This run uses the IHP SG13G2 PDK with a modified .lib file. The gates' delay, capacitance and power values were changed, so the results differ from those of the original IHP SG13G2. The other PDK files (.lef, .gds, wire RC) are unchanged.

==> config.mk <==
export PLATFORM = ihp-sg13g2
export DESIGN_NAME = regression_accumulator
export DESIGN_NICKNAME = d
export VERILOG_FILES = /design/src/rtl/regression_accumulator.sv
export SDC_FILE = /design/constraint.sdc
export NUM_CORES = 2
export LEC_CHECK = 0
export BUFFER_PORTS_ARGS = -buffer_cell sg13g2_buf_2
export CAP_MARGIN = 30
export CELL_PAD_IN_SITES_DETAIL_PLACEMENT = 0
export CELL_PAD_IN_SITES_GLOBAL_PLACEMENT = 1
export CORE_UTILIZATION = 51
export DETAILED_ROUTE_END_ITERATION = 12
export HOLD_SLACK_MARGIN = 0.02
export LIB_FILES = /design/modified/sg13g2_stdcell_typ_1p20V_25C.lib
export PLACE_DENSITY = 0.93
export SLEW_MARGIN = 20
export SYNTH_ARGS = -nofsm -noshare
export SYNTH_HDL_FRONTEND = slang
export SYNTH_SLANG_ARGS = --single-unit
==> constraint.sdc <==
create_clock -name clk -period 5.3 [get_ports clk]
set_input_delay 1.06 -clock clk [delete_from_list [all_inputs] [get_ports clk]]
set_output_delay 1.06 -clock clk [all_outputs]
set_load 0.02 [all_outputs]
==> src/rtl/regression_accumulator.sv <==
// Streams N (x, y) sample pairs from two one-cycle-latency memories and
// accumulates sum(x), sum(y), sum(x*y) and sum(x*x) for a least-squares fit.
module regression_accumulator #(
  parameter int N      = 150,
  parameter int ADDR_W = 8,
  parameter int DW     = 20
) (
  input  logic                     clk,
  input  logic                     rst,
  input  logic                     start,
  input  logic signed [DW-1:0]     x_in,
  input  logic signed [DW-1:0]     y_in,
  output logic [ADDR_W-1:0]        addr,
  output logic                     x_read,
  output logic                     y_read,
  output logic signed [DW+7:0]     sum_x,
  output logic signed [DW+7:0]     sum_y,
  output logic signed [2*DW+7:0]   sum_xy,
  output logic signed [2*DW+7:0]   sum_xx,
  output logic                     busy,
  output logic                     done
);

  typedef enum logic [1:0] {
    ST_IDLE,
    ST_READ,
    ST_DRAIN,
    ST_DONE
  } state_e;

  localparam logic [ADDR_W-1:0] LAST_ADDR = ADDR_W'(N - 1);

  state_e                   state_q, state_d;
  logic [ADDR_W-1:0]        addr_q, addr_d;
  logic                     valid_q, valid_d;
  logic signed [DW+7:0]     sum_x_q, sum_x_d;
  logic signed [DW+7:0]     sum_y_q, sum_y_d;
  logic signed [2*DW+7:0]   sum_xy_q, sum_xy_d;
  logic signed [2*DW+7:0]   sum_xx_q, sum_xx_d;
  logic signed [2*DW-1:0]   prod_xy, prod_xx;
  logic                     clear_sums;

  // NOTE: all state is updated with non-blocking assignments so every flop
  // samples the pre-edge value of every other flop, independent of order.
  always_ff @(posedge clk) begin
    if (rst) begin
      state_q  <= ST_IDLE;
      addr_q   <= '0;
      valid_q  <= 1'b0;
      sum_x_q  <= '0;
      sum_y_q  <= '0;
      sum_xy_q <= '0;
      sum_xx_q <= '0;
    end else begin
      state_q  <= state_d;
      addr_q   <= addr_d;
      valid_q  <= valid_d;
      sum_x_q  <= sum_x_d;
      sum_y_q  <= sum_y_d;
      sum_xy_q <= sum_xy_d;
      sum_xx_q <= sum_xx_d;
    end
  end

  // NOTE: every combinational output gets a default first, so no path through
  // the case statement can leave a signal unassigned and infer a latch.
  always_comb begin
    state_d    = state_q;
    addr_d     = addr_q;
    clear_sums = 1'b0;
    unique case (state_q)
      ST_IDLE: begin
        if (start) begin
          state_d    = ST_READ;
          addr_d     = '0;
          clear_sums = 1'b1;
        end
      end
      ST_READ: begin
        // Park on the last address instead of wrapping back to 0.
        if (addr_q == LAST_ADDR) state_d = ST_DRAIN;
        else                     addr_d  = addr_q + ADDR_W'(1);
      end
      ST_DRAIN: state_d = ST_DONE;
      ST_DONE:  state_d = ST_IDLE;
      default:  state_d = ST_IDLE;
    endcase
  end

  always_comb begin
    x_read = (state_q == ST_READ);
    y_read = (state_q == ST_READ);
    busy   = (state_q != ST_IDLE);
    done   = (state_q == ST_DONE);
  end

  // Data returned this cycle belongs to the strobe issued last cycle.
  always_comb begin
    valid_d  = x_read;
    prod_xy  = (2*DW)'(x_in) * (2*DW)'(y_in);
    prod_xx  = (2*DW)'(x_in) * (2*DW)'(x_in);
    sum_x_d  = sum_x_q;
    sum_y_d  = sum_y_q;
    sum_xy_d = sum_xy_q;
    sum_xx_d = sum_xx_q;
    if (valid_q) begin
      sum_x_d  = sum_x_q  + (DW+8)'(x_in);
      sum_y_d  = sum_y_q  + (DW+8)'(y_in);
      sum_xy_d = sum_xy_q + (2*DW+8)'(prod_xy);
      sum_xx_d = sum_xx_q + (2*DW+8)'(prod_xx);
    end
    if (clear_sums) begin
      sum_x_d  = '0;
      sum_y_d  = '0;
      sum_xy_d = '0;
      sum_xx_d = '0;
    end
  end

  assign addr   = addr_q;
  assign sum_x  = sum_x_q;
  assign sum_y  = sum_y_q;
  assign sum_xy = sum_xy_q;
  assign sum_xx = sum_xx_q;

endmodule

==> ihp-sg13g2_excerpts/config.mk <==
# From ihp-sg13g2/config.mk (excerpt)
# The design's config.mk overrides what is set with ?=.
export DONT_USE_CELLS += \
sg13g2_lgcp_1 \
sg13g2_sighold \
sg13g2_slgcp_1 \
sg13g2_dfrbp_2
export IO_PLACER_V ?= Metal2
export IO_PLACER_H ?= Metal3
export MIN_ROUTING_LAYER    ?= Metal2
export MAX_ROUTING_LAYER    ?= Metal5
==> ihp-sg13g2_excerpts/tech.lef <==
# From ihp-sg13g2/lef/sg13g2_tech.lef (excerpt)
LAYER Metal2
  TYPE ROUTING ;
  DIRECTION VERTICAL ;
  PITCH 0.48 ;
  WIDTH 0.20 ;
END Metal2
LAYER Metal3
  TYPE ROUTING ;
  DIRECTION HORIZONTAL ;
  PITCH 0.42 ;
  WIDTH 0.20 ;
END Metal3
LAYER Metal4
  TYPE ROUTING ;
  DIRECTION VERTICAL ;
  PITCH 0.48 ;
  WIDTH 0.20 ;
END Metal4
LAYER Metal5
  TYPE ROUTING ;
  DIRECTION HORIZONTAL ;
  PITCH 0.42 ;
  WIDTH 0.20 ;
END Metal5
# From ihp-sg13g2/lef/sg13g2_stdcell.lef (excerpt)
SITE CoreSite
  CLASS CORE ;
  SIZE 0.48 BY 3.78 ;
END CoreSite
==> ihp-sg13g2_excerpts/setRC.tcl <==
# From ihp-sg13g2/setRC.tcl (excerpt)
# kohm/um and pF/um, for estimates until the routed wires are extracted.
set_layer_rc -layer Metal2 -resistance 2.53519E-03 -capacitance 1.69121E-04
set_layer_rc -layer Metal3 -resistance 1.54329E-03 -capacitance 1.82832E-04
set_layer_rc -layer Metal4 -resistance 6.31424E-04 -capacitance 1.66454E-04
set_layer_rc -layer Metal5 -resistance 6.84051E-04 -capacitance 8.57431E-05
set_wire_rc -signal -resistance 2.07259E-03 -capacitance 1.73072E-04
set_wire_rc -clock -resistance 2.48603E-03 -capacitance 1.44812E-04
==> ihp-sg13g2_excerpts/modified/cells.lib <==
/* modified .lib: these are not the original PDK's values */
/* Excerpt of the modified library that the flow read. It holds, for a selection of cell families,
   the type with the most instances after synthesis. It also covers part of the worst setup path
   after layout. Delay tables are given for some arcs of that path, cut to the rows and columns near
   its slews and loads. Where several tables fit an arc's edges, the slowest sets its delay; tables
   that set no delay on this path are left out. The other tables are samples, cut to their first
   index points. Other cells, attributes and tables are omitted. */
/* /design/modified/sg13g2_stdcell_typ_1p20V_25C.lib (modified) */
library (sg13g2_stdcell_typ_1p20V_25C) {
  delay_model : table_lookup;
  capacitive_load_unit (1,pf);
  leakage_power_unit : "1pW";
  time_unit : "1ns";
  voltage_unit : "1V";
  nom_voltage : 1.2;
  power_lut_template (POWER_7x7ds1) {
    variable_1 : input_transition_time;
    variable_2 : total_output_net_capacitance;
  }
  lu_table_template (TIMING_DELAY_7x7ds1) {
    variable_1 : input_net_transition;
    variable_2 : total_output_net_capacitance;
  }
  cell (sg13g2_a21oi_1) {
    area : 9.072;
    cell_leakage_power : 66.3967;
    pin (Y) {
      direction : "output";
      function : "!((A1*A2)+B1)";
      max_capacitance : 0.3;
    }
    pin (A1) {
      direction : "input";
      capacitance : 0.002381;
      rise_capacitance : 0.00235888;
      fall_capacitance : 0.00240312;
    }
    pin (A2) {
      direction : "input";
      capacitance : 0.0024091;
      rise_capacitance : 0.0024457;
      fall_capacitance : 0.0023725;
    }
    pin (B1) {
      direction : "input";
      capacitance : 0.00227385;
      rise_capacitance : 0.00232955;
      fall_capacitance : 0.00221815;
    }
  }
  cell (sg13g2_a221oi_1) {
    area : 14.5152;
    pin (Y) {
      direction : "output";
      function : "!((A1*A2)+(B1*B2)+C1)";
      max_capacitance : 0.3;
      timing () {
        related_pin : "B2";
        timing_sense : negative_unate;
        timing_type : combinational;
        when : "(A1 * !A2 * B1 * !C1)";
        cell_rise (TIMING_DELAY_7x7ds1) {
          index_1 ("0.0186, 0.0966");
          index_2 ("0.001, 0.0234, 0.039");
          values ( \
            "0.0665483, 0.190278, 0.275375", \
            "0.0844855, 0.209306, 0.294609" \
          );
        }
      }
    }
    pin (A1) {
      direction : "input";
      capacitance : 0.00234357;
      rise_capacitance : 0.00232359;
      fall_capacitance : 0.00236356;
    }
    pin (A2) {
      direction : "input";
      capacitance : 0.00237195;
      rise_capacitance : 0.0024101;
      fall_capacitance : 0.00233381;
    }
    pin (B1) {
      direction : "input";
      capacitance : 0.00231038;
      rise_capacitance : 0.00230381;
      fall_capacitance : 0.00231695;
    }
    pin (B2) {
      direction : "input";
      capacitance : 0.00238627;
      rise_capacitance : 0.00243735;
      fall_capacitance : 0.00233519;
    }
    pin (C1) {
      direction : "input";
      capacitance : 0.00225616;
      rise_capacitance : 0.00231736;
      fall_capacitance : 0.00219496;
    }
  }
  cell (sg13g2_and2_1) {
    area : 9.072;
    cell_leakage_power : 72.9333;
    pin (X) {
      direction : "output";
      function : "(A*B)";
      max_capacitance : 0.3;
    }
    pin (A) {
      direction : "input";
      capacitance : 0.00185607;
      rise_capacitance : 0.00185739;
      fall_capacitance : 0.00185474;
    }
    pin (B) {
      direction : "input";
      capacitance : 0.00185137;
      rise_capacitance : 0.00189033;
      fall_capacitance : 0.0018124;
    }
  }
  cell (sg13g2_and4_1) {
    area : 14.5152;
    pin (X) {
      direction : "output";
      function : "(A*B*C*D)";
      max_capacitance : 0.3;
      timing () {
        related_pin : "A";
        timing_sense : positive_unate;
        timing_type : combinational;
        cell_rise (TIMING_DELAY_7x7ds1) {
          index_1 ("0.0966, 0.174, 0.3294");
          index_2 ("0.001, 0.0234");
          values ( \
            "0.151053, 0.238784", \
            "0.176846, 0.26554", \
            "0.215788, 0.306596" \
          );
        }
      }
    }
    pin (A) {
      direction : "input";
      capacitance : 0.00172993;
      rise_capacitance : 0.00172017;
      fall_capacitance : 0.00173969;
    }
    pin (B) {
      direction : "input";
      capacitance : 0.00182193;
      rise_capacitance : 0.00184709;
      fall_capacitance : 0.00179676;
    }
    pin (C) {
      direction : "input";
      capacitance : 0.00181857;
      rise_capacitance : 0.00185053;
      fall_capacitance : 0.00178661;
    }
    pin (D) {
      direction : "input";
      capacitance : 0.00182438;
      rise_capacitance : 0.00186323;
      fall_capacitance : 0.00178552;
    }
  }
  cell (sg13g2_buf_1) {
    area : 7.2576;
    cell_leakage_power : 54.0553;
    pin (X) {
      direction : "output";
      function : "A";
      max_capacitance : 0.3;
    }
    pin (A) {
      direction : "input";
      capacitance : 0.00242183;
      rise_capacitance : 0.00245322;
      fall_capacitance : 0.00239043;
    }
  }
  cell (sg13g2_buf_2) {
    area : 9.072;
    pin (X) {
      direction : "output";
      function : "A";
      max_capacitance : 0.6;
      timing () {
        related_pin : "A";
        timing_sense : positive_unate;
        timing_type : combinational;
        cell_rise (TIMING_DELAY_7x7ds1) {
          index_1 ("0.0186, 0.0966");
          index_2 ("0.001, 0.0468");
          values ( \
            "0.0599931, 0.135036", \
            "0.100054, 0.176254" \
          );
        }
      }
    }
    pin (A) {
      direction : "input";
      capacitance : 0.00280261;
      rise_capacitance : 0.00284941;
      fall_capacitance : 0.00275581;
    }
  }
  cell (sg13g2_dfrbpq_1) {
    area : 48.9888;
    cell_leakage_power : 301.204;
    pin (Q) {
      direction : "output";
      function : "IQ";
      max_capacitance : 0.3;
      timing () {
        related_pin : "CLK";
        timing_sense : non_unate;
        timing_type : rising_edge;
        cell_rise (TIMING_DELAY_7x7ds1) {
          index_1 ("0.0186, 0.0966");
          index_2 ("0.001, 0.0234, 0.039");
          values ( \
            "0.090661, 0.128502, 0.153626", \
            "0.112452, 0.150627, 0.175818" \
          );
        }
      }
    }
    pin (CLK) {
      direction : "input";
      capacitance : 0.00235423;
      rise_capacitance : 0.00252395;
      fall_capacitance : 0.00215622;
    }
    pin (D) {
      direction : "input";
      capacitance : 0.00120668;
      rise_capacitance : 0.0011981;
      fall_capacitance : 0.00121526;
    }
    pin (RESET_B) {
      direction : "input";
      capacitance : 0.00432366;
      rise_capacitance : 0.0043321;
      fall_capacitance : 0.00431662;
    }
    ff (IQ,IQN) {
      clear : "RESET_B'";
      clocked_on : "CLK";
      next_state : "D";
    }
  }
  cell (sg13g2_inv_1) {
    area : 5.4432;
    cell_leakage_power : 63.6332;
    pin (Y) {
      direction : "output";
      function : "!(A)";
      max_capacitance : 0.3;
      timing () {
        related_pin : "A";
        timing_sense : negative_unate;
        timing_type : combinational;
        cell_rise (TIMING_DELAY_7x7ds1) {
          index_1 ("0.0186, 0.0966");
          index_2 ("0.001, 0.0234");
          values ( \
            "0.0207703, 0.0857459", \
            "0.0402317, 0.128653" \
          );
        }
      }
    }
    pin (A) {
      direction : "input";
      capacitance : 0.0029248;
      rise_capacitance : 0.00297758;
      fall_capacitance : 0.00287202;
    }
  }
  cell (sg13g2_mux2_1) {
    area : 18.144;
    cell_leakage_power : 221.705;
    pin (X) {
      direction : "output";
      function : "(!S*A0)+(S*A1)";
      max_capacitance : 0.3;
      timing () {
        related_pin : "A0";
        timing_sense : positive_unate;
        timing_type : combinational;
        cell_rise (TIMING_DELAY_7x7ds1) {
          index_1 ("0.0186, 0.0966");
          index_2 ("0.001, 0.0234");
          values ( \
            "0.0521009, 0.0986729", \
            "0.0755211, 0.122313" \
          );
        }
      }
    }
    pin (A0) {
      direction : "input";
      capacitance : 0.00216883;
      rise_capacitance : 0.00220195;
      fall_capacitance : 0.0021357;
    }
    pin (A1) {
      direction : "input";
      capacitance : 0.00225;
      rise_capacitance : 0.00228298;
      fall_capacitance : 0.00221701;
    }
    pin (S) {
      direction : "input";
      capacitance : 0.00393924;
      rise_capacitance : 0.00397534;
      fall_capacitance : 0.00390314;
    }
  }
  cell (sg13g2_nand2_1) {
    area : 7.2576;
    cell_leakage_power : 61.7467;
    pin (Y) {
      direction : "output";
      function : "!(A*B)";
      max_capacitance : 0.3;
      internal_power () {
        related_pin : "B";
        rise_power (POWER_7x7ds1) {
          index_1 ("0.0186, 0.0966");
          index_2 ("0.001, 0.0234");
          values ( \
            "0.00314577, 0.0033837", \
            "0.00289975, 0.00316417" \
          );
        }
      }
    }
    pin (A) {
      direction : "input";
      capacitance : 0.00274163;
      rise_capacitance : 0.00278126;
      fall_capacitance : 0.00270201;
    }
    pin (B) {
      direction : "input";
      capacitance : 0.00282921;
      rise_capacitance : 0.00294123;
      fall_capacitance : 0.00271719;
    }
  }
  cell (sg13g2_nand2_2) {
    area : 10.8864;
    pin (Y) {
      direction : "output";
      function : "!(A*B)";
      max_capacitance : 0.6;
      timing () {
        related_pin : "A";
        timing_sense : negative_unate;
        timing_type : combinational;
        cell_fall (TIMING_DELAY_7x7ds1) {
          index_1 ("0.0186, 0.0966, 0.174");
          index_2 ("0.001, 0.0468, 0.078");
          values ( \
            "0.0219296, 0.101505, 0.154038", \
            "0.0384447, 0.134209, 0.187381", \
            "0.0477629, 0.162616, 0.21905" \
          );
        }
      }
    }
    pin (A) {
      direction : "input";
      capacitance : 0.00531204;
      rise_capacitance : 0.00540001;
      fall_capacitance : 0.00522408;
    }
    pin (B) {
      direction : "input";
      capacitance : 0.00542747;
      rise_capacitance : 0.00565469;
      fall_capacitance : 0.00520025;
    }
  }
  cell (sg13g2_nor2_1) {
    area : 7.2576;
    cell_leakage_power : 44.7787;
    pin (Y) {
      direction : "output";
      function : "!(A+B)";
      max_capacitance : 0.3;
    }
    pin (A) {
      direction : "input";
      capacitance : 0.00310149;
      rise_capacitance : 0.00307242;
      fall_capacitance : 0.00313056;
    }
    pin (B) {
      direction : "input";
      capacitance : 0.00297744;
      rise_capacitance : 0.00305263;
      fall_capacitance : 0.00290225;
    }
  }
  cell (sg13g2_nor3_1) {
    area : 9.072;
    pin (Y) {
      direction : "output";
      function : "!(A+B+C)";
      max_capacitance : 0.3;
      timing () {
        related_pin : "B";
        timing_sense : negative_unate;
        timing_type : combinational;
        cell_rise (TIMING_DELAY_7x7ds1) {
          index_1 ("0.0186, 0.0966, 0.174");
          index_2 ("0.001, 0.0234, 0.039");
          values ( \
            "0.0777484, 0.29448, 0.443553", \
            "0.105166, 0.325794, 0.475268", \
            "0.122541, 0.354395, 0.503957" \
          );
        }
      }
    }
    pin (A) {
      direction : "input";
      capacitance : 0.0030712;
      rise_capacitance : 0.00302953;
      fall_capacitance : 0.00311286;
    }
    pin (B) {
      direction : "input";
      capacitance : 0.00308271;
      rise_capacitance : 0.0030729;
      fall_capacitance : 0.00309252;
    }
    pin (C) {
      direction : "input";
      capacitance : 0.00295674;
      rise_capacitance : 0.0030357;
      fall_capacitance : 0.00287777;
    }
  }
  cell (sg13g2_o21ai_1) {
    area : 9.072;
    cell_leakage_power : 75.984;
    pin (Y) {
      direction : "output";
      function : "!((A1+A2)*B1)";
      max_capacitance : 0.3;
      timing () {
        related_pin : "A1";
        timing_sense : negative_unate;
        timing_type : combinational;
        cell_fall (TIMING_DELAY_7x7ds1) {
          index_1 ("0.0966, 0.174, 0.3294");
          index_2 ("0.001, 0.0234");
          values ( \
            "0.0534449, 0.128885", \
            "0.0656168, 0.150598", \
            "0.0813731, 0.185821" \
          );
        }
      }
      internal_power () {
        related_pin : "B1";
        rise_power (POWER_7x7ds1) {
          index_1 ("0.0186, 0.0966");
          index_2 ("0.001, 0.0234");
          values ( \
            "0.00267552, 0.00348686", \
            "0.00243322, 0.00311398" \
          );
        }
      }
    }
    pin (A1) {
      direction : "input";
      capacitance : 0.00262981;
      rise_capacitance : 0.00270206;
      fall_capacitance : 0.00255756;
    }
    pin (A2) {
      direction : "input";
      capacitance : 0.00260567;
      rise_capacitance : 0.00275148;
      fall_capacitance : 0.00245985;
    }
    pin (B1) {
      direction : "input";
      capacitance : 0.00250351;
      rise_capacitance : 0.0025737;
      fall_capacitance : 0.00243332;
    }
  }
  cell (sg13g2_or2_1) {
    area : 9.072;
    cell_leakage_power : 98.8097;
    pin (X) {
      direction : "output";
      function : "(A+B)";
      max_capacitance : 0.3;
      timing () {
        related_pin : "A";
        timing_sense : positive_unate;
        timing_type : combinational;
        cell_rise (TIMING_DELAY_7x7ds1) {
          index_1 ("0.0186, 0.0966");
          index_2 ("0.001, 0.0234");
          values ( \
            "0.0563667, 0.122341", \
            "0.0935304, 0.160028" \
          );
        }
      }
    }
    pin (A) {
      direction : "input";
      capacitance : 0.00185156;
      rise_capacitance : 0.00184448;
      fall_capacitance : 0.00185864;
    }
    pin (B) {
      direction : "input";
      capacitance : 0.00172284;
      rise_capacitance : 0.00176172;
      fall_capacitance : 0.00168395;
    }
  }
  cell (sg13g2_tiehi) {
    area : 7.2576;
    cell_leakage_power : 45.8722;
    pin (L_HI) {
      direction : "output";
      function : "1";
    }
  }
  cell (sg13g2_xnor2_1) {
    area : 14.5152;
    cell_leakage_power : 171.395;
    pin (Y) {
      direction : "output";
      function : "!(A^B)";
      max_capacitance : 0.3;
      timing () {
        related_pin : "B";
        timing_sense : positive_unate;
        timing_type : combinational;
        when : "A";
        cell_rise (TIMING_DELAY_7x7ds1) {
          index_1 ("0.0186, 0.0966");
          index_2 ("0.001, 0.0234");
          values ( \
            "0.0394817, 0.0782397", \
            "0.058192, 0.097824" \
          );
        }
      }
      internal_power () {
        related_pin : "B";
        rise_power (POWER_7x7ds1) {
          index_1 ("0.0186, 0.0966");
          index_2 ("0.001, 0.0234, 0.039");
          values ( \
            "0.00898877, 0.00895141, 0.00874748", \
            "0.00860774, 0.00878589, 0.0087426" \
          );
        }
      }
    }
    pin (A) {
      direction : "input";
      capacitance : 0.00432878;
      rise_capacitance : 0.00435433;
      fall_capacitance : 0.00430322;
    }
    pin (B) {
      direction : "input";
      capacitance : 0.003918;
      rise_capacitance : 0.0039344;
      fall_capacitance : 0.0039016;
    }
  }
}
(results with the modified .lib)
# Cells and area after synthesis, for the excerpt's cell types
# synth_cells_by_type
cell,count,total_area_um2
xnor2_1,1515,21990.5
nand2_1,1285,9326.0
o21ai_1,973,8827.1
nor2_1,894,6488.3
buf_1,784,5690.0
a21oi_1,769,6976.4
buf_2,453,4109.6
and2_1,278,2522.0
inv_1,273,1486.0
or2_1,175,1587.6
dfrbpq_1,163,7985.2
a221oi_1,150,2177.3
nor3_1,125,1134.0
mux2_1,91,1651.1
and4_1,34,493.5
nand2_2,31,337.5
tiehi,1,7.3
types not in the excerpt (28),2636,35459.3
total,10630,118248.6

# Slew, load and delay along the final worst setup path
# With extracted wires. A load is pins plus wire; the timer also models wire resistance, so a delay can differ from the table's value at that load.
# layout_launch
path_type,input port to flip-flop
port_arrival_ns,1.0600
# layout_path_arcs
cell,arc,edges,wire_delay_in_ns,in_slew_ns,fanout,output_load_pF,arc_delay_ns
buf_2,A -> X,rise -> rise,0.0003,0.0005,6,0.0395,0.1128
buf_4,A -> X,rise -> rise,0.0007,0.0951,8,0.0492,0.1618
buf_8,A -> X,rise -> rise,0.0008,0.0698,7,0.0316,0.0992
buf_1,A -> X,rise -> rise,0.0003,0.0327,8,0.0502,0.2087
buf_1,A -> X,rise -> rise,0.0025,0.2239,8,0.0335,0.2236
buf_1,A -> X,rise -> rise,0.0006,0.1528,8,0.0445,0.2385
nand2_1,B -> Y,rise -> fall,0.0015,0.1996,3,0.0116,0.1085
and2_1,B -> X,fall -> fall,0.0001,0.0781,1,0.0037,0.1006
o21ai_1,A2 -> Y,fall -> rise,0.0000,0.0254,3,0.0161,0.1225
nand2_1,B -> Y,rise -> fall,0.0002,0.1373,3,0.0140,0.1051
and4_1,A -> X,fall -> fall,0.0002,0.0795,2,0.0082,0.1154
nor3_1,B -> Y,fall -> rise,0.0001,0.0402,1,0.0080,0.1532
[... 17 more ...],-,-,-,-,-,-,-
and4_1,A -> X,rise -> rise,0.0005,0.1999,1,0.0078,0.2102
nor4_2,D -> Y,rise -> fall,0.0001,0.0612,2,0.0067,0.0486
inv_1,A -> Y,fall -> rise,0.0000,0.0636,1,0.0039,0.0422
o21ai_1,B1 -> Y,rise -> fall,0.0000,0.0326,4,0.0151,0.0700
a22oi_1,A2 -> Y,fall -> rise,0.0001,0.0840,5,0.0350,0.1776
o21ai_1,A1 -> Y,rise -> fall,0.0011,0.1971,2,0.0094,0.1006
and2_1,B -> X,fall -> fall,0.0001,0.0654,3,0.0151,0.1249
o21ai_1,A2 -> Y,fall -> rise,0.0001,0.0594,1,0.0065,0.0830
nand2_2,A -> Y,rise -> fall,0.0001,0.0744,2,0.0094,0.0504
a221oi_1,B2 -> Y,fall -> rise,0.0001,0.0378,1,0.0051,0.0935
xnor2_1,B -> Y,rise -> rise,0.0000,0.0810,1,0.0030,0.0580
a21oi_1,A2 -> Y,rise -> fall,0.0000,0.0375,1,0.0019,0.0338
# layout_path_end
arrival_time_ns,5.3720
required_time_ns,5.6133
path_slack_ns,0.2413

(results with the modified .lib)
==> metrics.md <==
| Metric | Value |
|---|---|
| Well-Tap Cells | `0` |
| Reg2Reg Capture Point | `sum_xx[47]$_SDFFE_PP0P_` |
| DIE HEIGHT | `516.5 um` |
| Antenna Nets Post-Route | `0` |
| Core area | `230,900 um^2` |
| Worst-path maximum fanout | `8` |
| Fin. Hold Viols | `0` |
| HP Class | `reg -> reg` |
| Failing checks | `fanout limit` |
| Slew margin rel. | `0.7864` |
| Max clock buf depth | `3` |
| Share of cells above drive strength 1 | `0.05180` |
| Yosys top cell by area | `xnor2_1` |
| Slew Viols, Final | `0` |
| Final setup viols | `0` |
| Vias per inst | `6.541` |
| CP Buf/Inv Count | `8` |
| Worst R2R Start | `sum_xx[4]$_SDFFE_PP0P_` |
| Largest net degree at the start of global routing | `17` |
| Cells after Synth | `10,630` |
| Crit. path cell count | `41` |
| Fin crit share | `0.9545` |
| CTS clk-pin slew, worst paths | `0.03 ns` |
| Fin area | `110,800 um^2` |
| Total die area | `266,800 um^2` |
| DP Area | `108,500 um^2` |
| Fmax | `197.7 MHz` |
| Most area-consuming cells after synthesis | `xnor2_1 19%, nand2_1 7.9%, o21ai_1 7.5%, dfrbpq_1 6.8%, xor2_1 6.0%` |
| Initial Util | `0.5122` |
| Min Tclk post-route | `5.059 ns` |
| Critical path's most frequent cell | `o21ai_1` |
| Post-Syn Area per Cell | `11.13 um^2` |
| Outcome | `finished, violations left` |
| Die X-Extent | `516.5 um` |
| Clock latency on the worst-skew pair | `0.38 ns` |
| Root Buffer | `buf_16` |
| Nets@finish | `10,270` |
| Register-to-Register Path Depth | `36` |
| Critical path arrival | `5.37 ns` |
| Post-synth cell types | `45` |
| Critical path origin | `x_in[4]` |
| MaxCap Viol Count | `0` |
| Via count | `66,930` |
| Yosys top cell area share | `0.1860` |
| DR iter-0 viols | `4,932` |
| RSZ-0062 raised after global routing | `false` |
| Flops & latches, synth | `163` |
| Crit path to | `sum_xy[47]$_SDFFE_PP0P_` |
| First-pass GRT wire length | `405,200 um` |
| Slowest CP cell | `buf_1` |
| Worst setup SP type | `primary input` |
| Total track usage | `0.1234` |
| CP endpoint kind | `flop` |
| CTS buffer count | `49` |
| Total grt overflow | `0` |
| Total wire length | `261,800 um` |
| Least-Margin Pin Slew | `0.5356 ns` |
| Max-fanout violation count | `1` |
| WL/cell | `25.59 um` |
| HPWL Detailed | `221,100 um` |
| Synth-to-layout area growth | `-6.345%` |
| Clock sinks | `163` |
| TritonCTS clock tree | `done` |
| Synth warn | `1` |
| Detailed Routing Iterations Pass 1 | `6` |
| Final Wtd Congestion | `0.5205` |
| CP top delay family | `compound AO/OA/AOI/OAI gates` |
| Crit-path max cell delay | `0.24 ns` |
| Row count | `127` |
| Reg2reg setup slack | `1.10 ns` |
| Mapped cell area | `118,300 um^2` |
| H-Tree Depth | `5` |
| I/O pins | `207` |
| Register area share after synthesis | `0.06753` |
| Antenna violations before repair | `1` |
| Worst clock skew | `0.02515 ns` |
| Port buffer count | `206` |
| Setup Crit Path Kind | `in -> reg` |
| Critical Path RT | `5.61 ns` |
| DRC viols | `0` |
| Vias in the first global route | `62,410` |
cells in the mapped netlist:
library cell and count:
xnor2_1 1515, nand2_1 1285, o21ai_1 973, nor2_1 894
buf_1 784, a21oi_1 769, xor2_1 488, buf_2 453
and2_1 278, a22oi_1 275, inv_1 273, nand2b_1 257
nand3_1 251, a21o_1 234, buf_4 203, nor2b_1 185
buf_8 179, nand4_1 178, or2_1 175, dfrbpq_1 163
a221oi_1 150, nor3_1 125, mux2_1 91, nand3b_1 66
and3_1 59, buf_16 59, or3_1 39, and4_1 34
nor2_2 34, nand2_2 31, nor3_2 23, a21oi_2 22
nor4_1 21, or4_1 18, nor4_2 17, inv_2 7
nor2b_2 7, and3_2 6, and2_2 2, or2_2 2
inv_4 1, mux2_2 1, mux4_1 1, nand2b_2 1
tiehi 1
cell usage in the layout (no fill, tap or decap), types with 234 or more instances in the layout:
| cell | n |
|---|---|
| nand2b_1 | 257 |
| nor2_1 | 894 |
| a21o_1 | 234 |
| nand2_1 | 1285 |
| buf_2 | 293 |
| buf_1 | 742 |
| nand3_1 | 251 |
| a22oi_1 | 275 |
| o21ai_1 | 973 |
| xnor2_1 | 1515 |
| inv_1 | 273 |
| and2_1 | 278 |
| a21oi_1 | 769 |
| xor2_1 | 488 |
layer usage:
metal,routed length [um],share of wire,vias up,GRT usage
Metal1,-,-,33540,-
Metal2,126300,0.48,30370,0.2957
Metal3,115900,0.44,2971,0.1994
Metal5,277,0.0011,-,0
Metal4,19290,0.074,51,0.007008
metrics by stage:
step,worst slack (ns),util,TNS (ns),std cells,hold slack [ns]
after CTS,0.3192,0.4796,0,10230,0.1944
after detailed placement,-0.1836,0.4699,-0.5732,10180,0.1907
after floorplan,0.3924,-,0,10790,0.2059
final,0.2413,0.4797,0,10230,0.1934
after global placement,-0.01793,0.4699,-0.02463,10180,0.1884
after global routing,0.0008522,0.4797,0,10230,0.2034
what timing repair did:
action	in CTS	in global routing
hold buffers	0	0
setup endpoints to repair	0	6
setup buffers	0	0
gates resized for setup	0	3
worst min-delay path, cell delays in order (launching register included):
cell and delay [ns]:
dfrbpq_1 0.11, xnor2_1 0.04, nor2_1 0.02
cells by family after synthesis:
kind of cell,Yosys count,share of synthesized area
DFF,163,0.06753
muxes,93,0.01445
buffers and inverters,1959,0.1792
and+or+nand+nor,3988,0.2877
other,1,0.00006138
xor gates and xnor gates,2003,0.2459
AOI/OAI and AO/OA,2423,0.2051
flip-flops by register name, summed over array words and instances (netlist names):
name	flops
sum_x	28
state_q	2
sum_xy	48
valid_q	1
sum_xx	48
sum_y	28
addr	8
worst min-delay path by stage:
stage | from | endpoint | slack, ns | cells after the start
after floorplan | addr[7]$_SDFFE_PP0P_ | addr[7]$_SDFFE_PP0P_ | 0.21 | 2
after global placement | sum_x[16]$_SDFFE_PP0P_ | sum_x[16]$_SDFFE_PP0P_ | 0.19 | 2
after detailed placement | addr[7]$_SDFFE_PP0P_ | addr[7]$_SDFFE_PP0P_ | 0.19 | 2
after CTS | state_q[0]$_SDFFE_PP0P_ | state_q[1]$_SDFFE_PP0P_ | 0.19 | 2
after global routing | state_q[0]$_SDFFE_PP0P_ | state_q[1]$_SDFFE_PP0P_ | 0.20 | 2
final | sum_y[6]$_SDFFE_PP0P_ | sum_y[6]$_SDFFE_PP0P_ | 0.19 | 2
area by class of cell:
cell class | count | area, um^2
clock buffer | 52 | 2244
timing repair buffer | 1066 | 8715
antenna | 1 | 5.443
tie | 163 | 1183
multi-input combinational | 8507 | 89070
fill | 14600 | 120100
inverter | 281 | 1548
sequential | 163 | 7985
Power is not shown: default switching activity piles up to over one toggle a cycle in this logic, so the estimate is an artifact.
